==> src/rtl/alu_pkg.sv <==
// Shared ALU definitions: divider FSM states and divider constants.
package alu_pkg;

    typedef enum logic [1:0] {
        IDLE = 2'd0,
        CALC = 2'd1,
        DONE = 2'd2
    } div_state_t;

    localparam int DIV_WIDTH_DEFAULT = 8;
    localparam int DIV_MAX_WIDTH     = 16;

    // Quotient reported for a zero divisor; sliced down to the divider width.
    localparam logic [DIV_MAX_WIDTH-1:0] DIV_ZERO_QUOTIENT = {DIV_MAX_WIDTH{1'b1}};

endpackage

==> src/rtl/div_step.sv <==
// One combinational restoring-division iteration: shift in the next dividend
// bit, trial-subtract the divisor, keep the difference only if it is non-negative.
module div_step #(
    parameter int WIDTH = 8
) (
    input  logic [WIDTH-1:0] i_r,
    input  logic [WIDTH-1:0] i_q,
    input  logic [WIDTH-1:0] i_divisor,
    output logic [WIDTH-1:0] o_r_next,
    output logic [WIDTH-1:0] o_q_next
);

    logic [WIDTH:0] w_trial;
    logic           w_fits;

    // Trial value is WIDTH+1 bits so the shifted remainder never overflows.
    // When it fits, the true difference is below 2^WIDTH, so a WIDTH-bit subtract is exact.
    always_comb begin
        w_trial  = {i_r, i_q[WIDTH-1]};
        w_fits   = (w_trial >= {1'b0, i_divisor});
        o_q_next = {i_q[WIDTH-2:0], w_fits};
        o_r_next = w_trial[WIDTH-1:0];
        if (w_fits) begin
            o_r_next = w_trial[WIDTH-1:0] - i_divisor;
        end
    end

endmodule

==> src/rtl/seq_restoring_divider.sv <==
// Multi-cycle unsigned restoring divider with a start/busy/done handshake.
// One quotient bit per clock; results hold until the next completed request.
module seq_restoring_divider
    import alu_pkg::*;
#(
    parameter int WIDTH = DIV_WIDTH_DEFAULT
) (
    input  logic             clk,
    input  logic             rst,
    input  logic             i_start,
    input  logic [WIDTH-1:0] i_dividend,
    input  logic [WIDTH-1:0] i_divisor,
    output logic             o_busy,
    output logic             o_done,
    output logic [WIDTH-1:0] o_quotient,
    output logic [WIDTH-1:0] o_remainder,
    output logic             o_div_by_zero
);

    localparam int CW = (WIDTH > 1) ? $clog2(WIDTH) : 1;

    div_state_t       r_state;
    div_state_t       w_state_next;
    logic [WIDTH-1:0] r_rem;
    logic [WIDTH-1:0] r_q;
    logic [WIDTH-1:0] r_div;
    logic [CW-1:0]    r_cnt;
    logic [WIDTH-1:0] r_quot_out;
    logic [WIDTH-1:0] r_rem_out;
    logic             r_dz;
    logic [WIDTH-1:0] w_r_next;
    logic [WIDTH-1:0] w_q_next;
    logic             w_last_step;

    div_step #(.WIDTH(WIDTH)) u_step (
        .i_r       (r_rem),
        .i_q       (r_q),
        .i_divisor (r_div),
        .o_r_next  (w_r_next),
        .o_q_next  (w_q_next)
    );

    assign w_last_step = (r_cnt == '0);

    // State register.
    always_ff @(posedge clk or posedge rst) begin
        if (rst) begin
            r_state <= IDLE;
        end else begin
            r_state <= w_state_next;
        end
    end

    // Next-state and handshake outputs; start only matters in IDLE.
    always_comb begin
        w_state_next = r_state;
        o_busy       = 1'b0;
        o_done       = 1'b0;
        case (r_state)
            IDLE: begin
                if (i_start) begin
                    w_state_next = (i_divisor == '0) ? DONE : CALC;
                end
            end
            CALC: begin
                o_busy = 1'b1;
                if (w_last_step) begin
                    w_state_next = DONE;
                end
            end
            DONE: begin
                o_busy       = 1'b1;
                o_done       = 1'b1;
                w_state_next = IDLE;
            end
            default: w_state_next = IDLE;
        endcase
    end

    // Datapath: capture operands, iterate, and load results as DONE is entered
    // so they are already valid during the done cycle.
    always_ff @(posedge clk or posedge rst) begin
        if (rst) begin
            r_rem      <= '0;
            r_q        <= '0;
            r_div      <= '0;
            r_cnt      <= '0;
            r_quot_out <= '0;
            r_rem_out  <= '0;
            r_dz       <= 1'b0;
        end else begin
            case (r_state)
                IDLE: begin
                    if (i_start) begin
                        if (i_divisor != '0) begin
                            r_q   <= i_dividend;
                            r_div <= i_divisor;
                            r_rem <= '0;
                            r_cnt <= CW'(WIDTH - 1);
                            r_dz  <= 1'b0;
                        end else begin
                            r_quot_out <= DIV_ZERO_QUOTIENT[WIDTH-1:0];
                            r_rem_out  <= i_dividend;
                            r_dz       <= 1'b1;
                        end
                    end
                end
                CALC: begin
                    r_rem <= w_r_next;
                    r_q   <= w_q_next;
                    if (w_last_step) begin
                        r_quot_out <= w_q_next;
                        r_rem_out  <= w_r_next;
                    end else begin
                        r_cnt <= r_cnt - CW'(1);
                    end
                end
                default: ;
            endcase
        end
    end

    assign o_quotient    = r_quot_out;
    assign o_remainder   = r_rem_out;
    assign o_div_by_zero = r_dz;

endmodule

==> config.mk <==
export PLATFORM = asap7
export DESIGN_NAME = seq_restoring_divider
export DESIGN_NICKNAME = d
export VERILOG_FILES = /design/src/rtl/alu_pkg.sv /design/src/rtl/div_step.sv /design/src/rtl/seq_restoring_divider.sv
export SDC_FILE = /design/constraint.sdc
export NUM_CORES = 1
export LEC_CHECK = 0
export ABC_AREA = 0
export BUFFER_PORTS_ARGS = -buffer_cell BUFx2_ASAP7_75t_R
export CAP_MARGIN = 20
export CORE_MARGIN = 0.5
export CORE_UTILIZATION = 40
export CORNER = BC
export CTS_CLUSTER_SIZE = 20
export DETAILED_ROUTE_END_ITERATION = 8
export PLACE_DENSITY = 0.57
export SYNTH_ARGS = -nofsm -noshare
export SYNTH_HDL_FRONTEND = slang
export SYNTH_SLANG_ARGS = --single-unit
==> constraint.sdc <==
# times in ps, capacitances in fF
create_clock -name clk -period 735 [get_ports clk]
set_input_delay 220.5 -clock clk [delete_from_list [all_inputs] [get_ports clk]]
set_output_delay 220.5 -clock clk [all_outputs]
set_load 0.5 [all_outputs]
==> flow_summary.toml, run 1 <==
[worst_setup_path]
cp.arrival_ps = 201
cp.required_ps = 515
r2r-start = "r_state[1]$_DFFE_PP0P_"
worstSetupStartpointType = "flop"
crit_type = "flop to output port"
cp-end-kind = "output port"
crit_fanout = 20
critical_path.startpoint = "r_state[0]$_DFFE_PP0P_"

[clock_network]
clk_pin_slew_ps = 31
htree_levels = 2
cts-root-buf = "BUFx2"
cts_sinks = 46
cts_setup_buffers = 0
ctsResizeCount = 0
clkLatencyLatePin_ps = 41
numCtsBuffers = 5
cts-hold-fix-buffers = 0
tritoncts = "built"
clk_path_buf_depth = 2

[route]
dr.first_iter.drc_count = 79
drc = 0
num_vias = 2862
vias_per_cell = 6.475
routed_wl_um = 800
ant_nets = 0
dr.pass1.iters = 4
wl_per_cell_um = 1.810

[timing]
setup_viol = 0
hold_viol_final = 0
worst_pin_slew_ps = 201.6
relSlewSlack_pct = 36.99
maxSlewViolCount = 0
fin_skew_ps = 3.944
period_share_pct = 57.36
finalSetupTns_ps = 0
fmax_ghz = 2.372
holdWs_ps = 37.68
period_needed_ps = 421.6
rsz0062_at_grt = "false"

[logic_synthesis]
synth-seq-cells = 46
synth_warnings = 1
ys_seq_area_share_pct = 42.37
async_flop_share_pct = 100.0
syn_avg_cell_area_um2 = 0.1414
yosysUniqueCellTypes = 37
synth_flop_cell = "DFFASRHQNx1"
yosysTopAreaCell = "DFFASRHQNx1"
synth_area_leaders = "DFFASRHQNx1, NAND2x1, AOI21x1, OA21x2, INVx1"
synth_top_area_share_pct = 42.37
synth_cells = 291
synth_area_um2 = 41.16

[global_routing]
track_usage_pct = 8.187
grt_overflow = 0
grt_pass1_vias = 2707
grt_max_degree = 47
grt_pass1_wl_um = 1301

[place]
hpwl_um = 593.3
place_area_um2 = 47.01
port_buffers = 37
globalplace.congestion = 0.5264

[floorplanning]
initial_core_util_pct = 40.80
rows = 37
boundaryPins = 38
design.core.area_um2 = 100.9
die_area_um2 = 124.2
die_w_um = 11.14
die_h_um = 11.14

[pwr]
p_per_area_nw_per_um2 = 15730
ir_drop_mv = 3.132
leakagePower_nw = 23.22

[finish]
layout-drive-gt1-share_pct = 30.43
areaGrowthSynthToFinish_pct = 16.30
antenna_cells = 0
final_area_um2 = 47.87
final_nets = 387

[run]
max-cap-violations = 0

[outcome]
status = "finished clean"

[hold_path]
hold_path.class = "flop to flop"
worst_hold_startpoint = "r_cnt[2]$_DFFE_PP0P_"
[synth_stat cells (2+ instances only)]
library cell and number:
AND2x2 16, AND3x1 17, AND5x1 2, AO21x1 15
AO221x1 2, AO22x1 2, AO32x1 2, AOI21x1 20
AOI22x1 6, BUFx2 13, DFFASRHQNx1 46, INVx1 39
NAND2x1 28, NAND3x1 2, NOR2x1 2, OA211x2 14
OA21x2 19, OA31x2 2, OAI21x1 7, OR3x1 11
OR4x1 2, XNOR2x2 8, XOR2x2 2
[stage by stage]
stage / setup WS [ps] / power, mW / utilization (%) / instances
final: 313.4 / 0.7529 / 47.45 / 442
after global routing: 306.2 / 0.7820 / 47.45 / 442
after CTS: 313.8 / 0.7550 / 47.45 / 442
after detailed placement: 293.0 / 0.6989 / 46.60 / 434
after global placement: 296.7 / 0.6969 / 46.60 / 434
after floorplan: 349.6 / 0.6428 / - / 336
[power breakdown]
group	total [mW]	internal [mW]	switching, mW
clock	0.0577	0.0256	0.0321
combinational	0.476	0.235	0.240
sequential	0.219	0.170	0.0498
total	0.753	0.430	0.322
[worst max-delay path: stages, from the launching register on]
cell and delay (ps):
DFFASRHQNx1 52, INVx1 25, AND2x2 44, OR2x2 25, BUFx2 12
[sequential cells by signal (all words and copies together), names as in the netlist]
name,cells
r_rem,8
r_div,8
o_div_by_zero,1
r_state,2
r_cnt,3
r_q,8
o_remainder,8
o_quotient,8
[layout make-up]
| type | instances | area [µm²] |
|---|---|---|
| multi-input cells | 191 | 20.91 |
| fillers | 584 | 53.01 |
| well taps | 74 | 2.158 |
| repair buffers | 38 | 2.785 |
| tie cells | 46 | 2.012 |
| clock inverters | 1 | 0.08748 |
| flip-flops and latches | 46 | 17.44 |
| inverters | 39 | 1.706 |
| clock buffers | 7 | 0.7727 |
[routing by layer]
metal	vias to the layer above	track usage, %	routed length (µm)
M1	1102	-	-
M2	1619	19.83	334
M3	124	16.78	401
M4	17	1.768	52
M5	0	1.455	11
M6	0	0	0
M7	-	0	0
[placed cells by master (no fill, tap or decap), types with 14 or more instances in the layout]
cell type,count
DFFASRHQNx1,46
AND3x1,17
NAND2x1,28
INVx1,39
OA21x2,19
BUFx2,42
TIEHIx1,46
AND2x2,16
OA211x2,14
AO21x1,15
AOI21x1,20
[kinds of logic (layout without fill, tap and decap cells)]
family	Yosys count	in the layout	synth area share, %
AO/OA/AOI/OAI	93	93	26.46
XOR/XNOR	11	11	4.322
adder cells (fa/ha/maj)	2	2	0.8147
buffers and inverters	53	85	6.730
flip-flops	46	46	42.37
other	1	46	0.1063
AND/OR/NAND/NOR	85	85	19.20
[final timing paths]
check                                             to  slack, ps  cells past startpoint
setup / recovery                              o_busy        313                      4
hold / removal                  r_cnt[2]$_DFFE_PP0P_         38                      1
setup reg to reg                r_div[4]$_DFFE_PP0P_        377                      5
hold reg to reg                 r_cnt[2]$_DFFE_PP0P_         38                      1
max in group asynchronous       r_rem[1]$_DFFE_PP0P_        499                      3
min in group asynchronous  o_quotient[6]$_DFFE_PP0P_        200                      3
Note: power is estimated with default switching activity, not from simulation.
==> run 2, diff against run 1 <==
==> constraint.sdc (replaced) <==
# times in ps, capacitances in fF
create_clock -name clk -period 410 [get_ports clk]
set_input_delay 123 -clock clk [delete_from_list [all_inputs] [get_ports clk]]
set_output_delay 123 -clock clk [all_outputs]
set_load 0.5 [all_outputs]
==> flow_summary.toml, run 2 (synthesized netlist as in run 1, its figures left out) <==
[pwr]
leakagePower_nw = 23.37
p_per_area_nw_per_um2 = 27950
ir_drop_mv = 5.309
total_power_mw = 1.342

[route]
route.m3.wl_um = 405
ant_nets = 0
routed_wl_um = 794
num_vias = 2894
dr.first_iter.drc_count = 83
dr_wl_m4_um = 52
vias_per_cell = 6.518
dr.pass1.iters = 3
wl_m2_um = 323
drc = 0
wl_per_cell_um = 1.788

[timing]
period_share_pct = 78.84
maxSlewViolCount = 0
setup_viol = 0
hold_viol_final = 0
worst_pin_slew_ps = 125.8
period_needed_ps = 323.3
rsz0062_at_grt = "false"
finalSetupTns_ps = 0
fin_skew_ps = 5.040
relSlewSlack_pct = 60.68
setup_ws_ps = 86.74
fmax_ghz = 3.093
holdWs_ps = 37.76

[place]
hpwl_um = 611.6
globalplace.congestion = 0.5164
dp_slack_ps = 82.85
place_area_um2 = 47.18
port_buffers = 37

[global_routing]
grt_pass1_wl_um = 1296
track_usage_pct = 8.250
grt_use_m4_pct = 1.931
use_m2_pct = 19.31
grt_max_degree = 47
grt_pass1_vias = 2713
grt_overflow = 0
grt-busiest-layer = "M2"
grt_use_m3_pct = 17.20

[floorplanning]
die_h_um = 11.14
design.core.area_um2 = 100.9
initial_core_util_pct = 40.80
rows = 37
die_area_um2 = 124.2
die_w_um = 11.14
boundaryPins = 38

[clock_network]
htree_levels = 2
cts_setup_buffers = 0
cts-hold-fix-buffers = 0
ctsResizeCount = 0
clk_pin_slew_ps = 32
clk_path_buf_depth = 2
tritoncts = "built"
clkLatencyLatePin_ps = 42
cts-root-buf = "BUFx2"
numCtsBuffers = 5
cts_sinks = 46

[worst_setup_path]
rrSetupSlack_ps = 124
worstSetupStartpointType = "flop"
path_buf_inv = 2
cp_cell_sequence = "INVx1 > AND2x2 > OR2x2 > BUFx2"
cp.required_ps = 287
cp.arrival_ps = 200
cpMaxStageDelayCell = "DFFASRHQNx1"
crit_type = "flop to output port"
path_delay_family = "simple AND/OR/NAND/NOR gates"
cpPeakStageDelay_ps = 51
cp-end-kind = "output port"
crit_fanout = 20

[run]
max-cap-violations = 0

[finish]
fillers = 562
layout-drive-gt1-share_pct = 30.81
mostFrequentLayoutCells = "DFFASRHQNx1, TIEHIx1, BUFx2"
final_nets = 389
antenna_cells = 0
areaGrowthSynthToFinish_pct = 16.61
final_area_um2 = 48.00

[outcome]
status = "finished clean"

[hold_path]
hold_path.class = "flop to flop"
[run 2: metrics by stage]
step / util, % / cells
after detailed placement: 46.77 / 436
after global routing: 47.58 / 444
after floorplan: - / 336
final: 47.58 / 444
after CTS: 47.58 / 444
after global placement: 46.77 / 436
[run 2: area by class of cell]
class / count / area, µm² / area share (%)
Timing Repair Buffer: 40 / 2.960 / 6.166
Tie cell: 46 / 2.012 / 4.192
Sequential cell: 46 / 17.44 / 36.33
Tap cell: 74 / 2.158 / 4.496
Multi-Input combinational cell: 191 / 20.91 / 43.56
Clock buffer: 7 / 0.7144 / 1.488
Inverter: 39 / 1.706 / 3.554
Clock inverter: 1 / 0.1021 / 0.2126
[run 2: report_power, final]
part / total, mW / switching [mW] / internal, mW
Clock: 0.0973 / 0.0564 / 0.0409
Sequential: 0.393 / 0.0894 / 0.304
Combinational: 0.851 / 0.431 / 0.420
Total: 1.34 / 0.577 / 0.765
[run 2: final timing paths]
path | start | endpoint | cells past startpoint
worst max-delay path | r_state[0]$_DFFE_PP0P_ | o_busy | 4
max in group asynchronous | rst | r_rem[6]$_DFFE_PP0P_ | 3
worst min register to register | r_cnt[2]$_DFFE_PP0P_ | r_cnt[2]$_DFFE_PP0P_ | 1
worst min-delay path | r_cnt[2]$_DFFE_PP0P_ | r_cnt[2]$_DFFE_PP0P_ | 1
min in group asynchronous | rst | o_quotient[1]$_DFFE_PP0P_ | 3
worst max register to register | r_div[5]$_DFFE_PP0P_ | o_remainder[5]$_DFFE_PP0P_ | 7
[run 2: layer usage]
| metal | vias up | share of wire, % |
|---|---|---|
| M6 | 0 | 0 |
| M5 | 0 | 1.5 |
| M3 | 128 | 51 |
| M4 | 21 | 6.5 |
| M1 | 1105 | - |
| M7 | - | 0 |
| M2 | 1640 | 41 |
==> run 3, diff against run 2 <==
--- a/config.mk
+++ b/config.mk
@@ -5,7 +5,7 @@
 export SDC_FILE = /design/constraint.sdc
 export NUM_CORES = 1
 export LEC_CHECK = 0
-export ABC_AREA = 0
+export ABC_AREA = 1
 export BUFFER_PORTS_ARGS = -buffer_cell BUFx2_ASAP7_75t_R
 export CAP_MARGIN = 20
 export CORE_MARGIN = 0.5
==> constraint.sdc (replaced) <==
# times in ps, capacitances in fF
create_clock -name clk -period 310 [get_ports clk]
set_input_delay 93 -clock clk [delete_from_list [all_inputs] [get_ports clk]]
set_output_delay 93 -clock clk [all_outputs]
set_load 0.5 [all_outputs]
==> flow_summary.toml, run 3 <==
[outcome]
status = "finished clean"

[logic_synthesis]
synth_cells = 337
synth_top_area_share_pct = 40.11
synth_area_um2 = 43.48
synth_comb_area_leader = "simple AND/OR/NAND/NOR gates"
synth_area_leaders = "DFFASRHQNx1, NOR2x1, AO21x1, AOI21x1, INVx1"
ys_seq_area_share_pct = 40.11
synth_flop_cell = "DFFASRHQNx1"
synth-seq-cells = 46
yosysUniqueCellTypes = 29
synth_adder_area_share_pct = 0.4695
synth_warnings = 1
yosysTopAreaCell = "DFFASRHQNx1"
synth_simple_gate_area_share_pct = 24.04
syn_avg_cell_area_um2 = 0.1290
synthXorXnorAreaFrac_pct = 5.265
synth_compound_area_share_pct = 21.50
synth.most_common_cell = "INVx1"
synth_common_cells = "INVx1, NOR2x1, DFFASRHQNx1"
async_flop_share_pct = 100.0

[route]
routed_wl_um = 788
num_vias = 2916
dr.pass1.iters = 2
wl_per_cell_um = 1.576
route.m3.wl_um = 411
wl_m2_um = 319
ant_nets = 0
dr.first_iter.drc_count = 38
dr_wl_m4_um = 37
vias_per_cell = 5.832
drc = 0

[place]
place_area_um2 = 50.16
post-place-cells = 492
globalplace.congestion = 0.5393
hpwl_um = 620.9
port_buffers = 37

[floorplanning]
die_w_um = 11.43
die_area_um2 = 130.5
rows = 38
boundaryPins = 38
design.core.area_um2 = 106.4
die_h_um = 11.43
initial_core_util_pct = 40.87

[global_routing]
grt_pass1_vias = 2875
grt_pass1_wl_um = 1318
track_usage_pct = 7.794
grt_max_degree = 33
grt_overflow = 0

[timing]
rsz0062_at_grt = "false"
setup_viol = 0
maxSlewViolCount = 0
hold_viol_final = 0
period_needed_ps = 268.6
fin_skew_ps = 4.838
fmax_ghz = 3.723
relSlewSlack_pct = 68.62
finalSetupTns_ps = 0
worst_pin_slew_ps = 100.4
period_share_pct = 86.64

[clock_network]
tritoncts = "built"
htree_levels = 2
ctsResizeCount = 0
numCtsBuffers = 5
cts_sinks = 46
cts_setup_buffers = 0
cts-hold-fix-buffers = 0
clk_path_buf_depth = 2
clk_pin_slew_ps = 32
clkLatencyLatePin_ps = 43
cts-root-buf = "BUFx2"

[finish]
mostFrequentLayoutCells = "INVx1, NOR2x1, DFFASRHQNx1, TIEHIx1, BUFx2"
antenna_cells = 0
final_area_um2 = 50.93
areaGrowthSynthToFinish_pct = 17.13
fin_cells = 500
layout-drive-gt1-share_pct = 22.88
final_common_cell = "INVx1"
final_nets = 443

[run]
max-cap-violations = 0

[worst_setup_path]
cpPeakStageDelay_ps = 56
critical_path.startpoint = "r_state[1]$_DFFE_PP0P_"
cp.required_ps = 217
crit_type = "flop to output port"
worstSetupStartpointType = "flop"
r2r-start = "r_rem[4]$_DFFE_PP0P_"
endpoint = "o_busy"
r2r-end = "o_remainder[2]$_DFFE_PP0P_"
cp_cell_sequence = "NAND2x1 > INVx1 > OR2x2 > BUFx2"
cpMaxStageDelayCell = "DFFASRHQNx1"
cp-end-kind = "output port"
rrSetupSlack_ps = 62
cp.arrival_ps = 176
crit_fanout = 7
reg2reg_depth = 10

[hold_path]
hold_path.class = "flop to flop"
## run 3: cell types whose count changed in the layout (fill, tap and decap cells not counted), moves of 8 or more
cell | previous run | this run
OA21x2 | 19 | 11
NOR2x1 | 2 | 54
OA211x2 | 14 | 0
AO21x1 | 15 | 32
OAI21x1 | 7 | 21
OR3x1 | 11 | 1
INVx1 | 39 | 56
## run 3: worst min path at each step
stage / slack (ps) / end / startpoint / cells after the start
floorplan: 36 / r_cnt[2]$_DFFE_PP0P_ / r_cnt[2]$_DFFE_PP0P_ / 1
global placement: 38 / r_cnt[2]$_DFFE_PP0P_ / r_cnt[2]$_DFFE_PP0P_ / 1
detailed placement: 39 / r_cnt[2]$_DFFE_PP0P_ / r_cnt[2]$_DFFE_PP0P_ / 1
CTS: 38 / r_cnt[2]$_DFFE_PP0P_ / r_cnt[2]$_DFFE_PP0P_ / 1
global route: 39 / r_cnt[2]$_DFFE_PP0P_ / r_cnt[2]$_DFFE_PP0P_ / 1
finish: 38 / r_cnt[2]$_DFFE_PP0P_ / r_cnt[2]$_DFFE_PP0P_ / 1
## run 3: stage by stage
| step | util (%) | worst slack (ps) | hold slack, ps |
|---|---|---|---|
| after floorplan | - | 59.02 | 36.47 |
| after global placement | 47.15 | 49.57 | 38.45 |
| after detailed placement | 47.15 | 47.23 | 38.73 |
| after CTS | 47.88 | 40.10 | 38.38 |
| after global routing | 47.88 | 34.16 | 39.20 |
| final | 47.88 | 41.42 | 38.35 |
## run 3: cell families after synthesis
group	count (synthesis)
AOI/OAI and AO/OA	89
xor gates and xnor gates	14
adders and majority gates	1
buffers and inverters	72
DFF	46
other	1
and+or+nand+nor	114
## run 3: final cells by class
type	instances	area (µm²)
Inverter	62	2.829
Tap cell	76	2.216
Multi-Input combinational cell	218	22.29
Sequential cell	46	17.44
Clock inverter	2	0.1750
Tie cell	46	2.012
Clock buffer	6	0.5978
Fill cell	606	55.45
Timing Repair Buffer	44	3.368
## run 3: critical path: cells and delay by family (launching register included)
family / cells / cell delay, ps
buffers and inverters: 2 / 26
and+or+nand+nor: 2 / 50
DFF: 1 / 56
## run 3: layer usage
layer,up-vias,global-route usage (%),part of all wire (%)
M7,-,0,0
M6,0,0,0
M5,0,1.991,2.7
M4,27,1.927,4.7
M3,92,16.75,52
M2,1628,17.24,40
M1,1169,-,-
Power of run 3 is not shown: default switching activity piles up to over one toggle a cycle in this logic, so the estimate is an artifact.
